--- src/rtl/nec_ir_decoder_pkg.sv ---
// Shared NEC IR decode definitions: FSM states, timing windows in 10 us ticks, key codes.
// Windows are inclusive; the key codes are shared with the snake game's direction input.
package nec_pkg;

  typedef enum logic [2:0] {
    IDLE,
    LEAD_MARK,
    LEAD_SPACE,
    BIT_MARK,
    BIT_SPACE,
    STOP_MARK,
    REP_MARK
  } nec_state_t;

  localparam int unsigned LEAD_MARK_MIN  = 800;
  localparam int unsigned LEAD_MARK_MAX  = 1000;
  localparam int unsigned LEAD_SPACE_MIN = 400;
  localparam int unsigned LEAD_SPACE_MAX = 500;
  localparam int unsigned REP_SPACE_MIN  = 180;
  localparam int unsigned REP_SPACE_MAX  = 270;
  localparam int unsigned MARK_MIN       = 40;
  localparam int unsigned MARK_MAX       = 75;
  localparam int unsigned ZERO_MIN       = 40;
  localparam int unsigned ZERO_MAX       = 75;
  localparam int unsigned ONE_MIN        = 140;
  localparam int unsigned ONE_MAX        = 200;

  localparam logic [31:0] UP    = 32'h20DF6A95;
  localparam logic [31:0] DOWN  = 32'h20DFEA15;
  localparam logic [31:0] LEFT  = 32'h20DF1AE5;
  localparam logic [31:0] RIGHT = 32'h20DF9A65;

  function automatic logic in_win(input logic [31:0] v, input int unsigned lo,
                                  input int unsigned hi);
    return (v >= lo) && (v <= hi);
  endfunction

endpackage

--- src/rtl/nec_ir_decoder_tick_gen.sv ---
// Free-running prescaler emitting a one-clk tick every TICK_DIV clocks.
// Registered tick, no backpressure; TICK_DIV of 1 yields a tick on every clock.
module nec_tick_gen #(
  parameter int TICK_DIV = 500
) (
  input  logic clk,
  input  logic reset_n,
  output logic tick
);

  localparam int W = (TICK_DIV > 1) ? $clog2(TICK_DIV) : 1;
  localparam logic [W-1:0] LAST = W'(TICK_DIV - 1);

  logic [W-1:0] div_cnt;

  always_ff @(posedge clk or negedge reset_n) begin
    if (!reset_n) begin
      div_cnt <= '0;
      tick    <= 1'b0;
    end else if (div_cnt == LAST) begin
      div_cnt <= '0;
      tick    <= 1'b1;
    end else begin
      div_cnt <= div_cnt + 1'b1;
      tick    <= 1'b0;
    end
  end

endmodule

--- src/rtl/nec_ir_decoder.sv ---
// NEC IR frame decoder: syncs ir_n, times marks/spaces, holds the last valid 32-bit code.
// Outputs pulse 3 clk after the raw ir_n edge ending a frame; no backpressure, pulses are fire-and-forget.
module nec_ir_decoder
  import nec_pkg::*;
#(
  parameter int CLK_FREQ_HZ = 50_000_000,
  parameter int TICK_DIV    = CLK_FREQ_HZ / 100_000,
  parameter int CNT_W       = 12
) (
  input  logic        clk,
  input  logic        reset_n,
  input  logic        ir_n,
  output logic [31:0] direction,
  output logic        code_valid,
  output logic        repeat_pulse,
  output logic        frame_err
);

  logic [1:0]       sync_q;
  logic             ir_act;
  logic             act_q;
  logic             rise;
  logic             fall;
  logic             tick;
  logic [CNT_W-1:0] cnt;
  logic [31:0]      cnt_ext;
  nec_state_t       state;
  logic [31:0]      shreg;
  logic [5:0]       bitcnt;
  logic             has_code;

  nec_tick_gen #(.TICK_DIV(TICK_DIV)) u_tick (
    .clk     (clk),
    .reset_n (reset_n),
    .tick    (tick)
  );

  // Synchronizer resets to the idle (high) line level so release never looks like an edge.
  always_ff @(posedge clk or negedge reset_n) begin
    if (!reset_n) begin
      sync_q <= 2'b11;
      act_q  <= 1'b0;
    end else begin
      sync_q <= {sync_q[0], ir_n};
      act_q  <= ir_act;
    end
  end

  assign ir_act  = ~sync_q[1];
  assign rise    = ir_act & ~act_q;
  assign fall    = ~ir_act & act_q;
  assign cnt_ext = 32'(cnt);

  // A tick landing on the strobe cycle already belongs to the new interval.
  always_ff @(posedge clk or negedge reset_n) begin
    if (!reset_n) begin
      cnt <= '0;
    end else if (rise || fall) begin
      cnt <= tick ? CNT_W'(1) : '0;
    end else if (tick && (cnt != '1)) begin
      cnt <= cnt + 1'b1;
    end
  end

  always_ff @(posedge clk or negedge reset_n) begin
    if (!reset_n) begin
      state        <= IDLE;
      shreg        <= '0;
      bitcnt       <= '0;
      has_code     <= 1'b0;
      direction    <= '0;
      code_valid   <= 1'b0;
      repeat_pulse <= 1'b0;
      frame_err    <= 1'b0;
    end else begin
      code_valid   <= 1'b0;
      repeat_pulse <= 1'b0;
      frame_err    <= 1'b0;
      case (state)
        IDLE: begin
          if (rise) state <= LEAD_MARK;
        end
        LEAD_MARK: begin
          if (fall) begin
            if (in_win(cnt_ext, LEAD_MARK_MIN, LEAD_MARK_MAX)) begin
              state <= LEAD_SPACE;
            end else begin
              frame_err <= 1'b1;
              state     <= IDLE;
            end
          end else if (cnt_ext > LEAD_MARK_MAX) begin
            frame_err <= 1'b1;
            state     <= IDLE;
          end
        end
        LEAD_SPACE: begin
          if (rise) begin
            if (in_win(cnt_ext, LEAD_SPACE_MIN, LEAD_SPACE_MAX)) begin
              state  <= BIT_MARK;
              bitcnt <= '0;
            end else if (in_win(cnt_ext, REP_SPACE_MIN, REP_SPACE_MAX)) begin
              state <= REP_MARK;
            end else begin
              frame_err <= 1'b1;
              state     <= IDLE;
            end
          end else if (cnt_ext > LEAD_SPACE_MAX) begin
            frame_err <= 1'b1;
            state     <= IDLE;
          end
        end
        BIT_MARK: begin
          if (fall) begin
            if (in_win(cnt_ext, MARK_MIN, MARK_MAX)) begin
              state <= BIT_SPACE;
            end else begin
              frame_err <= 1'b1;
              state     <= IDLE;
            end
          end else if (cnt_ext > MARK_MAX) begin
            frame_err <= 1'b1;
            state     <= IDLE;
          end
        end
        BIT_SPACE: begin
          if (rise) begin
            if (in_win(cnt_ext, ZERO_MIN, ZERO_MAX) || in_win(cnt_ext, ONE_MIN, ONE_MAX)) begin
              // First bit received ends up in bit 31.
              shreg  <= {shreg[30:0], in_win(cnt_ext, ONE_MIN, ONE_MAX)};
              bitcnt <= bitcnt + 6'd1;
              state  <= (bitcnt == 6'd31) ? STOP_MARK : BIT_MARK;
            end else begin
              frame_err <= 1'b1;
              state     <= IDLE;
            end
          end else if (cnt_ext > ONE_MAX) begin
            frame_err <= 1'b1;
            state     <= IDLE;
          end
        end
        STOP_MARK: begin
          if (fall) begin
            // Only the command byte pair is checked; extended NEC reuses the address bytes.
            if (in_win(cnt_ext, MARK_MIN, MARK_MAX) && (shreg[15:8] == ~shreg[7:0])) begin
              direction  <= shreg;
              code_valid <= 1'b1;
              has_code   <= 1'b1;
            end else begin
              frame_err <= 1'b1;
            end
            state <= IDLE;
          end else if (cnt_ext > MARK_MAX) begin
            frame_err <= 1'b1;
            state     <= IDLE;
          end
        end
        REP_MARK: begin
          if (fall) begin
            if (in_win(cnt_ext, MARK_MIN, MARK_MAX)) begin
              repeat_pulse <= has_code;
            end else begin
              frame_err <= 1'b1;
            end
            state <= IDLE;
          end else if (cnt_ext > MARK_MAX) begin
            frame_err <= 1'b1;
            state     <= IDLE;
          end
        end
        default: state <= IDLE;
      endcase
    end
  end

endmodule
--- config.mk ---
export PLATFORM = ihp-sg13g2
export DESIGN_NAME = nec_ir_decoder
export DESIGN_NICKNAME = d
export VERILOG_FILES = /design/src/rtl/nec_ir_decoder_pkg.sv /design/src/rtl/nec_ir_decoder_tick_gen.sv /design/src/rtl/nec_ir_decoder.sv
export SDC_FILE = /design/constraint.sdc
export NUM_CORES = 1
export LEC_CHECK = 0
export ABC_AREA = 1
export BUFFER_PORTS_ARGS = -buffer_cell sg13g2_buf_2
export CORE_AREA = 20 20 149 184
export DETAILED_ROUTE_END_ITERATION = 10
export DIE_AREA = 0 0 169 204
export PLACE_DENSITY = 0.61
export SLEW_MARGIN = 5
export SYNTH_ARGS = -nofsm -noshare
export SYNTH_HDL_FRONTEND = slang
export SYNTH_HIERARCHICAL = 1
export SYNTH_SLANG_ARGS = --single-unit
--- constraint.sdc ---
create_clock -name clk -period 1.7 [get_ports clk]
set_input_delay 0.34 -clock clk [delete_from_list [all_inputs] [get_ports clk]]
set_output_delay 0.34 -clock clk [all_outputs]
set_load 0.005 [all_outputs]
--- ihp-sg13g2_excerpts/config.mk ---
# Excerpt of ihp-sg13g2/config.mk
# A value set with ?= is a default, which the design's own settings replace.
export DONT_USE_CELLS += \
sg13g2_lgcp_1 \
sg13g2_sighold \
sg13g2_slgcp_1 \
sg13g2_dfrbp_2
export MIN_ROUTING_LAYER    ?= Metal2
export MAX_ROUTING_LAYER    ?= Metal5
--- ihp-sg13g2_excerpts/tech.lef ---
# Excerpt of ihp-sg13g2/lef/sg13g2_tech.lef
LAYER Metal1
  TYPE ROUTING ;
  DIRECTION HORIZONTAL ;
  PITCH 0.42 ;
  WIDTH 0.16 ;
END Metal1
LAYER Metal2
  TYPE ROUTING ;
  DIRECTION VERTICAL ;
  PITCH 0.48 ;
  WIDTH 0.20 ;
END Metal2
LAYER Metal3
  TYPE ROUTING ;
  DIRECTION HORIZONTAL ;
  PITCH 0.42 ;
  WIDTH 0.20 ;
END Metal3
LAYER Metal4
  TYPE ROUTING ;
  DIRECTION VERTICAL ;
  PITCH 0.48 ;
  WIDTH 0.20 ;
END Metal4
LAYER Metal5
  TYPE ROUTING ;
  DIRECTION HORIZONTAL ;
  PITCH 0.42 ;
  WIDTH 0.20 ;
END Metal5
# Excerpt of ihp-sg13g2/lef/sg13g2_stdcell.lef
SITE CoreSite
  CLASS CORE ;
  SIZE 0.48 BY 3.78 ;
END CoreSite
--- ihp-sg13g2_excerpts/setRC.tcl ---
# Excerpt of ihp-sg13g2/setRC.tcl
# kohm/um and pF/um, for estimates until the routed wires are extracted.
set_layer_rc -layer Metal2 -resistance 2.53519E-03 -capacitance 1.69121E-04
set_layer_rc -layer Metal3 -resistance 1.54329E-03 -capacitance 1.82832E-04
set_layer_rc -layer Metal4 -resistance 6.31424E-04 -capacitance 1.66454E-04
set_layer_rc -layer Metal5 -resistance 6.84051E-04 -capacitance 8.57431E-05
set_wire_rc -signal -resistance 2.07259E-03 -capacitance 1.73072E-04
set_wire_rc -clock -resistance 2.48603E-03 -capacitance 1.44812E-04
--- ihp-sg13g2_excerpts/cells.lib ---
/* Parts of the Liberty data used for synthesis and timing (excerpt, values as in the source).
   Cells: for some kinds of gate, the type with the most instances after synthesis (run 1). Some
   cells of the worst setup path after layout (run 1) are included. Some of that path's arcs have
   their delay table, with only the index points near the path's slews and loads. The other tables
   are samples, cut to their first index points. Everything else is left out. */
/* ihp-sg13g2/lib/sg13g2_stdcell_typ_1p20V_25C.lib */
library (sg13g2_stdcell_typ_1p20V_25C) {
  delay_model : table_lookup;
  capacitive_load_unit (1,pf);
  leakage_power_unit : "1pW";
  time_unit : "1ns";
  voltage_unit : "1V";
  input_threshold_pct_fall : 50;
  input_threshold_pct_rise : 50;
  nom_temperature : 25;
  nom_voltage : 1.2;
  output_threshold_pct_fall : 50;
  output_threshold_pct_rise : 50;
  slew_lower_threshold_pct_fall : 20;
  slew_lower_threshold_pct_rise : 20;
  slew_upper_threshold_pct_fall : 80;
  slew_upper_threshold_pct_rise : 80;
  operating_conditions (sg13g2_stdcell_typ_1p20V_25C) {
    process : 1;
    temperature : 25;
    voltage : 1.2;
  }
  power_lut_template (POWER_7x7ds1) {
    variable_1 : input_transition_time;
    variable_2 : total_output_net_capacitance;
  }
  lu_table_template (TIMING_DELAY_7x7ds1) {
    variable_1 : input_net_transition;
    variable_2 : total_output_net_capacitance;
  }
  power_lut_template (passive_POWER_7x1ds1) {
    variable_1 : input_transition_time;
  }
  cell (sg13g2_buf_1) {
    area : 7.2576;
    pin (X) {
      direction : "output";
      function : "A";
      max_capacitance : 0.3;
      timing () {
        related_pin : "A";
        timing_sense : positive_unate;
        timing_type : combinational;
        cell_fall (TIMING_DELAY_7x7ds1) {
          index_1 ("0.0186, 0.0966, 0.174");
          index_2 ("0.0234, 0.039");
          values ( \
            "0.107891, 0.142774", \
            "0.142136, 0.177085", \
            "0.163464, 0.198522" \
          );
        }
      }
    }
    pin (A) {
      direction : "input";
      capacitance : 0.00226339;
    }
  }
  cell (sg13g2_dfrbpq_1) {
    area : 48.9888;
    cell_leakage_power : 510.516;
    pin (Q) {
      direction : "output";
      function : "IQ";
      max_capacitance : 0.3;
      timing () {
        related_pin : "CLK";
        timing_sense : non_unate;
        timing_type : rising_edge;
        cell_rise (TIMING_DELAY_7x7ds1) {
          index_1 ("0.0186, 0.0966");
          index_2 ("0.039, 0.0648");
          values ( \
            "0.264872, 0.336742", \
            "0.303134, 0.374646" \
          );
        }
      }
    }
    pin (CLK) {
      direction : "input";
      capacitance : 0.00276968;
      internal_power () {
        rise_power (passive_POWER_7x1ds1) {
          index_1 ("0.0186, 0.0966");
          values ( \
            "0.0110468, 0.0106605" \
          );
        }
      }
    }
    pin (D) {
      direction : "input";
      capacitance : 0.00141962;
    }
    pin (RESET_B) {
      direction : "input";
      capacitance : 0.00508666;
    }
    ff (IQ,IQN) {
      clear : "RESET_B'";
      clocked_on : "CLK";
      next_state : "D";
    }
  }
  cell (sg13g2_nand2_1) {
    area : 7.2576;
    cell_leakage_power : 81.2456;
    pin (Y) {
      direction : "output";
      function : "!(A*B)";
      max_capacitance : 0.3;
      internal_power () {
        related_pin : "B";
        rise_power (POWER_7x7ds1) {
          index_1 ("0.0186, 0.0966, 0.174");
          index_2 ("0.001, 0.0234");
          values ( \
            "0.00191815, 0.00206323", \
            "0.00176814, 0.00192937", \
            "0.00188254, 0.00186873" \
          );
        }
      }
    }
    pin (A) {
      direction : "input";
      capacitance : 0.00288593;
    }
    pin (B) {
      direction : "input";
      capacitance : 0.00297812;
    }
  }
  cell (sg13g2_nand2_2) {
    area : 10.8864;
    pin (Y) {
      direction : "output";
      function : "!(A*B)";
      max_capacitance : 0.6;
      timing () {
        related_pin : "A";
        timing_sense : negative_unate;
        timing_type : combinational;
        cell_fall (TIMING_DELAY_7x7ds1) {
          index_1 ("0.0186, 0.0966, 0.174");
          index_2 ("0.001, 0.0468");
          values ( \
            "0.027759, 0.128487", \
            "0.0486642, 0.169885", \
            "0.0604594, 0.205843" \
          );
        }
      }
    }
    pin (A) {
      direction : "input";
      capacitance : 0.00559162;
    }
    pin (B) {
      direction : "input";
      capacitance : 0.00571313;
    }
  }
  cell (sg13g2_nor2_1) {
    area : 7.2576;
    pin (Y) {
      direction : "output";
      function : "!(A+B)";
      max_capacitance : 0.3;
      timing () {
        related_pin : "B";
        timing_sense : negative_unate;
        timing_type : combinational;
        cell_rise (TIMING_DELAY_7x7ds1) {
          index_1 ("0.0186, 0.0966");
          index_2 ("0.001, 0.0234");
          values ( \
            "0.0354437, 0.167884", \
            "0.0583183, 0.203188" \
          );
        }
      }
    }
    pin (A) {
      direction : "input";
      capacitance : 0.00304068;
    }
    pin (B) {
      direction : "input";
      capacitance : 0.00291906;
    }
  }
  cell (sg13g2_o21ai_1) {
    area : 9.072;
    cell_leakage_power : 126.64;
    pin (Y) {
      direction : "output";
      function : "!((A1+A2)*B1)";
      max_capacitance : 0.3;
      timing () {
        related_pin : "A2";
        timing_sense : negative_unate;
        timing_type : combinational;
        cell_rise (TIMING_DELAY_7x7ds1) {
          index_1 ("0.0966, 0.174");
          index_2 ("0.001, 0.0234, 0.039");
          values ( \
            "0.0878974, 0.251992, 0.359716", \
            "0.108542, 0.286795, 0.394957" \
          );
        }
      }
    }
    pin (A1) {
      direction : "input";
      capacitance : 0.00337155;
    }
    pin (A2) {
      direction : "input";
      capacitance : 0.0033406;
    }
    pin (B1) {
      direction : "input";
      capacitance : 0.00320963;
    }
  }
}
## The excerpt's cells in the synthesized netlist (run 1)

Cells by type:

| cell | count | total area (um^2) |
|---|---|---|
| nand2_1 | 143 | 1037.8 |
| dfrbpq_1 | 102 | 4996.9 |
| o21ai_1 | 76 | 689.5 |
| nor2_1 | 43 | 312.1 |
| nand2_2 | 10 | 108.9 |
| buf_1 | 2 | 14.5 |
| other types (21) | 210 | 1977.7 |
| all cells | 586 | 9137.3 |

## Worst setup path after layout (run 1), arc by arc

Loads are pin plus wire capacitance. Wire resistance can move a delay away from a plain table lookup.

| launch | value |
|---|---|
| path kind | reg2reg |
| clock arrival at the launching flip-flop | 0.2909 ns |

Arc by arc:

| cell | arc | transitions | input wire delay (ns) | input transition (ns) | fanout | load capacitance (pF) | cell delay (ns) |
|---|---|---|---|---|---|---|---|
| dfrbpq_1 | CLK->Q | rise->rise | 0.0000 | 0.0284 | 7 | 0.0416 | 0.2767 |
| nand2_2 | A->Y | rise->fall | 0.0004 | 0.1736 | 4 | 0.0188 | 0.1166 |
| inv_2 | A->Y | fall->rise | 0.0002 | 0.0897 | 3 | 0.0152 | 0.0603 |
| nand2_1 | A->Y | rise->fall | 0.0001 | 0.0489 | 1 | 0.0046 | 0.0553 |
| nor2_1 | B->Y | fall->rise | 0.0000 | 0.0423 | 1 | 0.0043 | 0.0626 |
| nand2_1 | A->Y | rise->fall | 0.0000 | 0.0584 | 2 | 0.0107 | 0.0865 |
| nand2_2 | A->Y | fall->rise | 0.0001 | 0.0822 | 2 | 0.0124 | 0.0570 |
| nand2_2 | A->Y | rise->fall | 0.0001 | 0.0452 | 2 | 0.0116 | 0.0599 |
| nand2_2 | A->Y | fall->rise | 0.0001 | 0.0491 | 2 | 0.0121 | 0.0460 |
| nand3_1 | A->Y | rise->fall | 0.0002 | 0.0454 | 3 | 0.0113 | 0.1173 |
| buf_1 | A->X | fall->fall | 0.0001 | 0.1258 | 6 | 0.0251 | 0.1537 |
| buf_1 | A->X | fall->fall | 0.0003 | 0.0845 | 8 | 0.0300 | 0.1515 |
| o21ai_1 | A2->Y | fall->rise | 0.0003 | 0.0990 | 1 | 0.0057 | 0.1230 |

| at the end point | value |
|---|---|
| arrival | 1.6593 ns |
| required time | 1.8545 ns |
| path slack | 0.1952 ns |

==> results of run 1 <==
report_power, final:
part	total, mW	internal, mW	switching [mW]
sequential	3.27	3.26	0.0135
combinational	0.118	0.0379	0.0799
clock	2.13	1.43	0.699
per-stage QoR:
| stage | worst slack, ns | cells | hold slack [ns] | utilization [%] |
|---|---|---|---|---|
| floorplan | 0.533 | 586 | 0.184 | - |
| global placement | 0.204 | 646 | 0.206 | 46.0 |
| detailed placement | 0.184 | 646 | 0.203 | 46.0 |
| CTS | 0.167 | 673 | 0.131 | 49.9 |
| global route | 0.0521 | 673 | 0.139 | 49.9 |
| finish | 0.195 | 673 | 0.153 | 49.9 |
logic make-up (layout without fill, tap and decap cells):
group                  Yosys count  after routing
buffers and inverters          100            187
AND/OR/NAND/NOR                277            277
AO/OA/AOI/OAI                   94             94
flip-flops                     102            102
XOR/XNOR                        13             13
critical path, cell delays in order, from the launching register on:
cell and delay (ns):
dfrbpq_1 0.28, nand2_2 0.12, inv_2 0.06, nand2_1 0.06
nor2_1 0.06, nand2_1 0.09, nand2_2 0.06, nand2_2 0.06
nand2_2 0.05, nand3_1 0.12, buf_1 0.15, buf_1 0.15
o21ai_1 0.12
registers in the layout (all words and copies together) (netlist names):
name / count
direction: 32
frame_err: 1
u_tick/tick: 1
bitcnt: 6
cnt: 12
repeat_pulse: 1
state: 3
sync_q: 2
code_valid: 1
u_tick/div_cnt: 9
shreg: 32
has_code: 1
act_q: 1
routing by layer:
metal,track usage [%],wire length (µm),vias up
Metal1,-,-,2115
Metal2,15.7,7930,1756
Metal4,0,375,0
Metal5,0,0,-
Metal3,8.96,6150,81
Yosys cell counts (all sizes together):
cell    count
a21o        1
a21oi      16
a22oi       1
and2        1
buf        23
dfrbpq    102
inv        77
nand2     153
nand2b      8
nand3      35
nand4       6
nor2       49
nor2b       5
nor3       19
nor4        1
o21ai      76
xnor2      12
xor2        1
path summary, 6_finish.rpt:
path | end | slack (ns) | depth (start not counted)
worst max register to register | shreg[7]$_DFFE_PN0P_ | 0.20 | 12
worst min-delay path | sync_q[0]$_DFF_PN1_ | 0.15 | 2
worst max-delay path | shreg[7]$_DFFE_PN0P_ | 0.20 | 12
max in group asynchronous | shreg[15]$_DFFE_PN0P_ | 0.86 | 3
worst min register to register | sync_q[1]$_DFF_PN1_ | 0.20 | 0
min in group asynchronous | has_code$_DFFE_PN0P_ | 0.29 | 1
cell usage in the layout, fill, tap and decap left out:
cell type / count
inv_1: 80
nor3_2: 2
nor3_1: 17
dfrbpq_1: 102
nor2b_2: 1
a21oi_2: 1
nand2_2: 10
and2_1: 1
inv_2: 7
nor2_1: 43
nor4_1: 1
buf_16: 16
a21oi_1: 15
xnor2_1: 12
buf_1: 44
nand4_1: 6
nand2_1: 143
a22oi_1: 1
o21ai_1: 76
nor2b_1: 4
nand2b_1: 8
buf_8: 1
buf_4: 1
nor2_2: 6
nand3_1: 35
buf_2: 38
a21o_1: 1
xor2_1: 1
repair_timing:
action | CTS | global route
endpoints found under the hold margin | 0 | 0
resized for setup | 0 | 1
setup endpoints to repair | 0 | 1
layout make-up:
cell class              count  area (µm²)
fillers                  1184       10200
inverters                  77         432
repair buffers             83         679
multi-input cells         384        3290
flip-flops and latches    102        5000
clock buffers              17         749
clock inverters            10        54.4
==> out/qor.txt, run 1 <==
Rel. slew slack = 90.6%
gr ovfl total = 0
crit-path max FO = 8
Synth area leaders = dfrbpq_1, nand2_1, o21ai_1, inv_1, nand3_1
Hold Path Origin = ir_n
Yosys reg bits = 102
failing checks = max-fanout violations
n_taps = 0
Unique masters post-synth = 27
post-synthesis compound-gate area fraction = 9.45%
post-CTS setup repair buffer count = 0
die width = 169 µm
cts bufs inserted = 17
Worst-Margin Slew = 0.236 ns
largest net degree at the start of global routing = 17
initial antenna violation count = 0
clock latency on the worst-skew pair = 0.30 ns
simple-gate portion of the synthesized area = 24.5%
TritonCTS clock tree = done
clk_skew = 0.0113 ns
Iter 0 DRT Violations = 190
mux contribution to synthesized area = 0%
FP Rows = 42
drt first pass iters = 4
post-synth top area cell = dfrbpq_1
synthesis warning total = 4
io pins = 38
die height = 204 µm
CP endpoint kind = flip-flop
final wirelength = 14500 µm
HP Class = in -> reg
mean routed wirelength per cell = 21.5 µm
clk sinks = 102
Hold Buf Count CTS = 0
global-route wire length before repair = 24000 µm
Slew Viols, Final = 0
max-fanout violation count = 1
Core Footprint = 20400 µm²
total die area = 34500 µm²
Port Buffers = 37
PwrDens = 541 nW/µm²
post-synthesis sequential area ratio = 54.7%
Design Power = 5.52 mW
largest family of logic cells by synthesized area = simple AND/OR/NAND/NOR gates
Final setup viols = 0
vias = 3952
DPL Wire Length = 11200 µm
post-synthesis xor/xnor area fraction = 2.07%
peak supply drop = 11.7 mV
post-route cell area = 10200 µm²
Final period util = 88.5%
min cycle time layout = 1.50 ns
status = finished, violations left
Syn Inst Count = 586
synthesized area per cell = 15.6 µm²
required time worst endpoint = 1.85 ns
max-cap violations = 0
GP Congestion = 0.491
Antenna Nets Post-Route = 0
crit start category = flip-flop
CTS root buffer = buf_8
Via density = 5.87
clk slew on worst S/H paths = 0.03 ns
vias in the first global route = 3996
fmax = 665 MHz
Final Hold Vio Count = 0
Synth-to-Final Area Change = 11.6%
# DRC = 0
critical path arrival = 1.66 ns
Antenna diodes = 0
syn_nets = 589
Initial Utilization = 44.7%
post-synth top area share = 54.7%
Placement Cell Area = 9390 µm²
GRT Overall Usage = 5.96%
CP Launch Point = cnt[7]$_DFFE_PN0P_
Post-layout nets = 668
fraction of layout cells with a size suffix above 1 = 12.3%
H-Tree Depth = 4
worst r2r src = cnt[7]$_DFFE_PN0P_
setup TNS = 0 ns
Max clock buf depth = 2
Leak = 689 nW
critical path class = reg -> reg
unrepaired setup endpoints after global routing = false
Mapped Area = 9140 µm²
Power figures use the tool's default switching activity.
==> inputs of run 2 (changes only) <==
ABC_AREA = default   (was 1)
CORE_AREA = 20 20 146 180   (was 20 20 149 184)
DIE_AREA = 0 0 166 200   (was 0 0 169 204)
PLACE_DENSITY = 0.62   (was 0.61)
==> out/qor.txt, run 2 <==
post-synth top area cell = dfrbpq_1
Port Buffers = 37
synthesis warning total = 4
H-Tree Depth = 4
setup TNS = 0 ns
post-synthesis sequential area ratio = 57.6%
clk sinks = 102
Final period util = 95.5%
Synth area leaders = dfrbpq_1, mux2_1, nor2_1, o21ai_1, xnor2_1
total die area = 33200 µm²
Design Power = 5.50 mW
most frequent cells after synthesis = dfrbpq_1, mux2_1, nor2_1, o21ai_1, nand2_1
synthesized area per cell = 21.0 µm²
crit-path max FO = 7
fmax = 616 MHz
post-route cell area = 9850 µm²
max-cap violations = 0
Hold Slack = 0.167 ns
# DRC = 0
Synth-to-Final Area Change = 13.6%
Unique masters post-synth = 34
DPL Wire Length = 9830 µm
GP Congestion = 0.514
final wirelength = 13000 µm
Sw Pwr = 0.771 mW
fraction of layout cells with a size suffix above 1 = 15.2%
Final Util = 50.6%
Worst-Margin Slew = 0.350 ns
area of the multi-input gates = 3240 µm²
peak supply drop = 12.4 mV
CTS root buffer = buf_8
filler instances = 1054
commonest non-fill, non-tap cell in the layout = dfrbpq_1
combinational power share = 2.0%
Mapped Area = 8670 µm²
global-route wire length before repair = 21100 µm
FP Rows = 41
Yosys reg bits = 102
Antenna diodes = 0
io pins = 38
post-synth top area share = 57.6%
gr ovfl total = 0
HP Class = in -> reg
count leader, synth = dfrbpq_1
Iter 0 DRT Violations = 140
PwrDens = 558 nW/µm²
Core Footprint = 19500 µm²
crit start category = flip-flop
die width = 166 µm
Slew Viols, Final = 0
switch share = 14.0%
Post-layout nets = 501
most frequent cells in the layout = dfrbpq_1, mux2_1, buf_2
Hold Buf Count CTS = 0
critical path arrival = 1.80 ns
Seq. cell area = 5000 µm²
Metal4 Wirelength = 236 µm
Power Internal = 4.73 mW
Initial Utilization = 44.5%
drt first pass iters = 4
n_taps = 0
required time worst endpoint = 1.88 ns
vias in the first global route = 3314
TritonCTS clock tree = done
placed instance count = 477
Metal3 wire length = 5640 µm
cts bufs inserted = 17
clk slew on worst S/H paths = 0.03 ns
mean routed wirelength per cell = 25.7 µm
GRT Overall Usage = 5.52%
Primary FF master, synth = dfrbpq_1
Largest regs = direction x32, shreg x32, cnt x12
Max clock buf depth = 2
CP endpoint kind = flip-flop
failing checks = max-fanout violations
PnR worst setup slack = 0.0757 ns
largest net degree at the start of global routing = 17
syn_nets = 417
Antenna Nets Post-Route = 0
clk_skew = 0.00925 ns
clock latency on the worst-skew pair = 0.30 ns
Metal2 Wirelength = 7130 µm
Rel. slew slack = 86.1%
min cycle time layout = 1.62 ns
Leak = 667 nW
vias = 3215
Flop pwr share = 59.5%
Setup WS pre-CTS = 0.0546 ns
die height = 200 µm
Final Hold Vio Count = 0
Syn Inst Count = 414
max-fanout violation count = 1
Via density = 6.35
clock share of power = 38.5%
Placement Cell Area = 9030 µm²
status = finished, violations left
initial antenna violation count = 0
Non-Filler Instances = 506
critical path class = reg -> reg
Final setup viols = 0
run 2: final cells by class:
| type | count | area share, % |
|---|---|---|
| Sequential cell | 102 | 50.7 |
| Clock buffer | 17 | 7.60 |
| Timing Repair Buffer | 80 | 7.22 |
| Multi-Input combinational cell | 279 | 32.9 |
| Clock inverter | 10 | 0.552 |
| Inverter | 18 | 0.994 |
run 2: timing repair:
action	in CTS	in global routing
setup buffers	0	2
gates resized for setup	0	2
endpoints found under the setup margin	0	25
run 2: cell families after synthesis:
family / count (synthesis) / synth area share (%)
simple gates: 139 / 14.5
flops: 102 / 57.6
mux: 62 / 13.0
compound gates: 58 / 6.57
buf+inv: 33 / 5.02
xor+xnor: 20 / 3.35
run 2: metal layers:
layer   GRT usage, %  share of wire (%)
Metal4        0.0278                1.8
Metal5             0                  0
Metal2          14.4                 55
Metal3          8.41                 43
run 2: final timing paths:
check | startpoint | end | slack (ns) | depth (start not counted)
max | cnt[9]$_DFFE_PN0P_ | direction[3]$_DFFE_PN0P_ | 0.08 | 8
min | ir_n | sync_q[0]$_DFF_PN1_ | 0.17 | 2
max reg2reg | cnt[9]$_DFFE_PN0P_ | direction[3]$_DFFE_PN0P_ | 0.08 | 8
min reg2reg | sync_q[0]$_DFF_PN1_ | sync_q[1]$_DFF_PN1_ | 0.20 | 0
max in group asynchronous | reset_n | cnt[3]$_DFFE_PN0P_ | 0.92 | 3
min in group asynchronous | reset_n | u_tick/tick$_DFF_PN0_ | 0.28 | 1
run 2: power groups by stage:
| stage | Sequential [mW] | Combinational [mW] | Clock [mW] |
|---|---|---|---|
| 2_1_floorplan | 3.30 | 0.0570 | 0 |
| 3_3_place_gp | 3.30 | 0.112 | 0 |
| 3_5_place_dp | 3.30 | 0.114 | 0 |
| 4_1_cts | 3.27 | 0.113 | 2.15 |
| 5_1_grt | 3.27 | 0.126 | 2.24 |
| 6_report | 3.27 | 0.112 | 2.11 |
run 2: critical path, stage by stage (launching register included):
cell and delay [ns]:
dfrbpq_1 0.23, nor4_2 0.20, inv_1 0.08, or4_1 0.21, or2_2 0.16, nor4_2 0.17
buf_8 0.13, buf_1 0.13, mux2_1 0.18
==> inputs of run 3 (changes only) <==
BUFFER_PORTS_ARGS = -buffer_cell sg13g2_buf_4   (was -buffer_cell sg13g2_buf_2)
==> out/qor.txt, run 3 (same netlist as run 2, synthesis figures left out) <==
commonest non-fill, non-tap cell in the layout = dfrbpq_1
unrepaired setup endpoints after global routing = true
cts bufs inserted = 17
DPL Wire Length = 10000 µm
placed instance count = 478
Max clock buf depth = 2
PwrDens = 548 nW/µm²
io pins = 38
RR Endpoint = direction[27]$_DFFE_PN0P_
critical path arrival = 1.80 ns
clk sinks = 102
HP Class = in -> reg
failing checks = max-fanout violations
max-fanout violation count = 1
mean routed wirelength per cell = 26.2 µm
TritonCTS clock tree = done
combinational power share = 2.1%
status = finished, violations left
Core Footprint = 19500 µm²
Antenna Nets Post-Route = 0
Hold Buf Count CTS = 0
setup TNS = 0 ns
Slew Viols, Final = 0
post-CTS setup repair buffer count = 0
global-route wire length before repair = 21500 µm
vias in the first global route = 3400
fmax = 615 MHz
Hold Path Origin = ir_n
die height = 200 µm
Via density = 6.39
Port Buffers = 37
Seq. cell area = 5000 µm²
Flop pwr share = 59.5%
drt first pass iters = 4
# DRC = 0
final wirelength = 13200 µm
most frequent cells in the layout = dfrbpq_1, mux2_1, buf_4
Synth-to-Final Area Change = 15.7%
Initial Utilization = 44.5%
CTS root buffer = buf_8
required time worst endpoint = 1.88 ns
critical path class = reg -> reg
max-cap violations = 0
area of the multi-input gates = 3250 µm²
crit-path max FO = 8
clock latency on the worst-skew pair = 0.29 ns
CP Launch Point = cnt[10]$_DFFE_PN0P_
hold endpoint = sync_q[0]$_DFF_PN1_
Rel. slew slack = 86.3%
total die area = 33200 µm²
CP endpoint kind = flip-flop
Final period util = 95.7%
Antenna diodes = 0
Post-layout nets = 500
initial antenna violation count = 0
crit start category = flip-flop
Leak = 664 nW
Worst-Margin Slew = 0.343 ns
Largest regs = direction x32, shreg x32, cnt x12
H-Tree Depth = 4
Iter 0 DRT Violations = 185
peak supply drop = 10.9 mV
GP Congestion = 0.511
Power Internal = 4.73 mW
Final setup viols = 0
largest net degree at the start of global routing = 17
GRT Overall Usage = 5.62%
Final Hold Vio Count = 0
gr ovfl total = 0
min cycle time layout = 1.63 ns
switch share = 14.0%
vias = 3226
clk slew on worst S/H paths = 0.03 ns
Non-Filler Instances = 505
Sw Pwr = 0.771 mW
Worst R2R Setup Slack = 0.07 ns
n_taps = 0
Hold Path Stages = 2
worst r2r src = cnt[10]$_DFFE_PN0P_
clock share of power = 38.4%
clk_skew = 0.00345 ns
filler instances = 1044
length in cells of the worst reg-to-reg path = 8
die width = 166 µm
fraction of layout cells with a size suffix above 1 = 15.0%
FP Rows = 41
-- run 3: cell types whose count changed in the layout (fill, tap and decap cells not counted), sizes merged --
cell  delta
buf      -1
-- run 3: stage by stage --
stage / area, µm² / hold slack (ns) / util, % / setup WS [ns] / total power [mW]
after detailed placement: 9220 / 0.192 / 47.3 / 0.0741 / 3.42
after global placement: 9220 / 0.191 / 47.3 / 0.120 / 3.42
final: 10000 / 0.171 / 51.5 / 0.0731 / 5.50
after floorplan: 8670 / 0.184 / - / 0.210 / 3.36
after global routing: 10000 / 0.156 / 51.5 / -0.00473 / 5.64
after CTS: 10000 / 0.166 / 51.4 / 0.0713 / 5.54
-- run 3: worst max-delay path, stage by stage, from the launching register on --
cell	delay, ns
dfrbpq_1	0.25
nor4_2	0.20
inv_1	0.08
or4_1	0.20
or2_2	0.16
nor4_2	0.18
buf_8	0.13
buf_2	0.14
mux2_1	0.18
-- run 3: worst max-delay path by stage --
stage                                            to  slack (ns)
after CTS                 direction[13]$_DFFE_PN0P_        0.07
after global placement     direction[9]$_DFFE_PN0P_        0.12
after detailed placement  direction[13]$_DFFE_PN0P_        0.07
after floorplan           direction[11]$_DFFE_PN0P_        0.21
after global routing      direction[28]$_DFFE_PN0P_      -0.005
final                     direction[27]$_DFFE_PN0P_        0.07
-- run 3: repair_timing --
| action | CTS | global route |
|---|---|---|
| endpoints found under the setup margin | 0 | 2 |
| hold endpoints to repair | 0 | 0 |
| gates resized for setup | 0 | 3 |
-- run 3: layout make-up --
cell class / instances / share of cell area [%]
timing repair buffer: 79 / 8.84
sequential: 102 / 49.8
clock buffer: 17 / 7.47
inverter: 18 / 0.976
clock inverter: 10 / 0.542
multi-input combinational: 279 / 32.4
-- run 3: power by group through the flow --
stage          clock [mW]  combinational (mW)  sequential, mW
2_1_floorplan           0              0.0570            3.30
3_3_place_gp            0               0.116            3.30
3_5_place_dp            0               0.116            3.30
4_1_cts              2.15               0.117            3.27
5_1_grt              2.24               0.129            3.27
6_report             2.11               0.116            3.27
-- run 3: per-layer routing --
metal	GRT usage [%]	vias to the layer above	routed length, µm
Metal5	0	-	11
Metal4	0.0695	4	441
Metal3	8.43	92	5530
Metal2	14.8	1440	7240
Metal1	-	1690	-
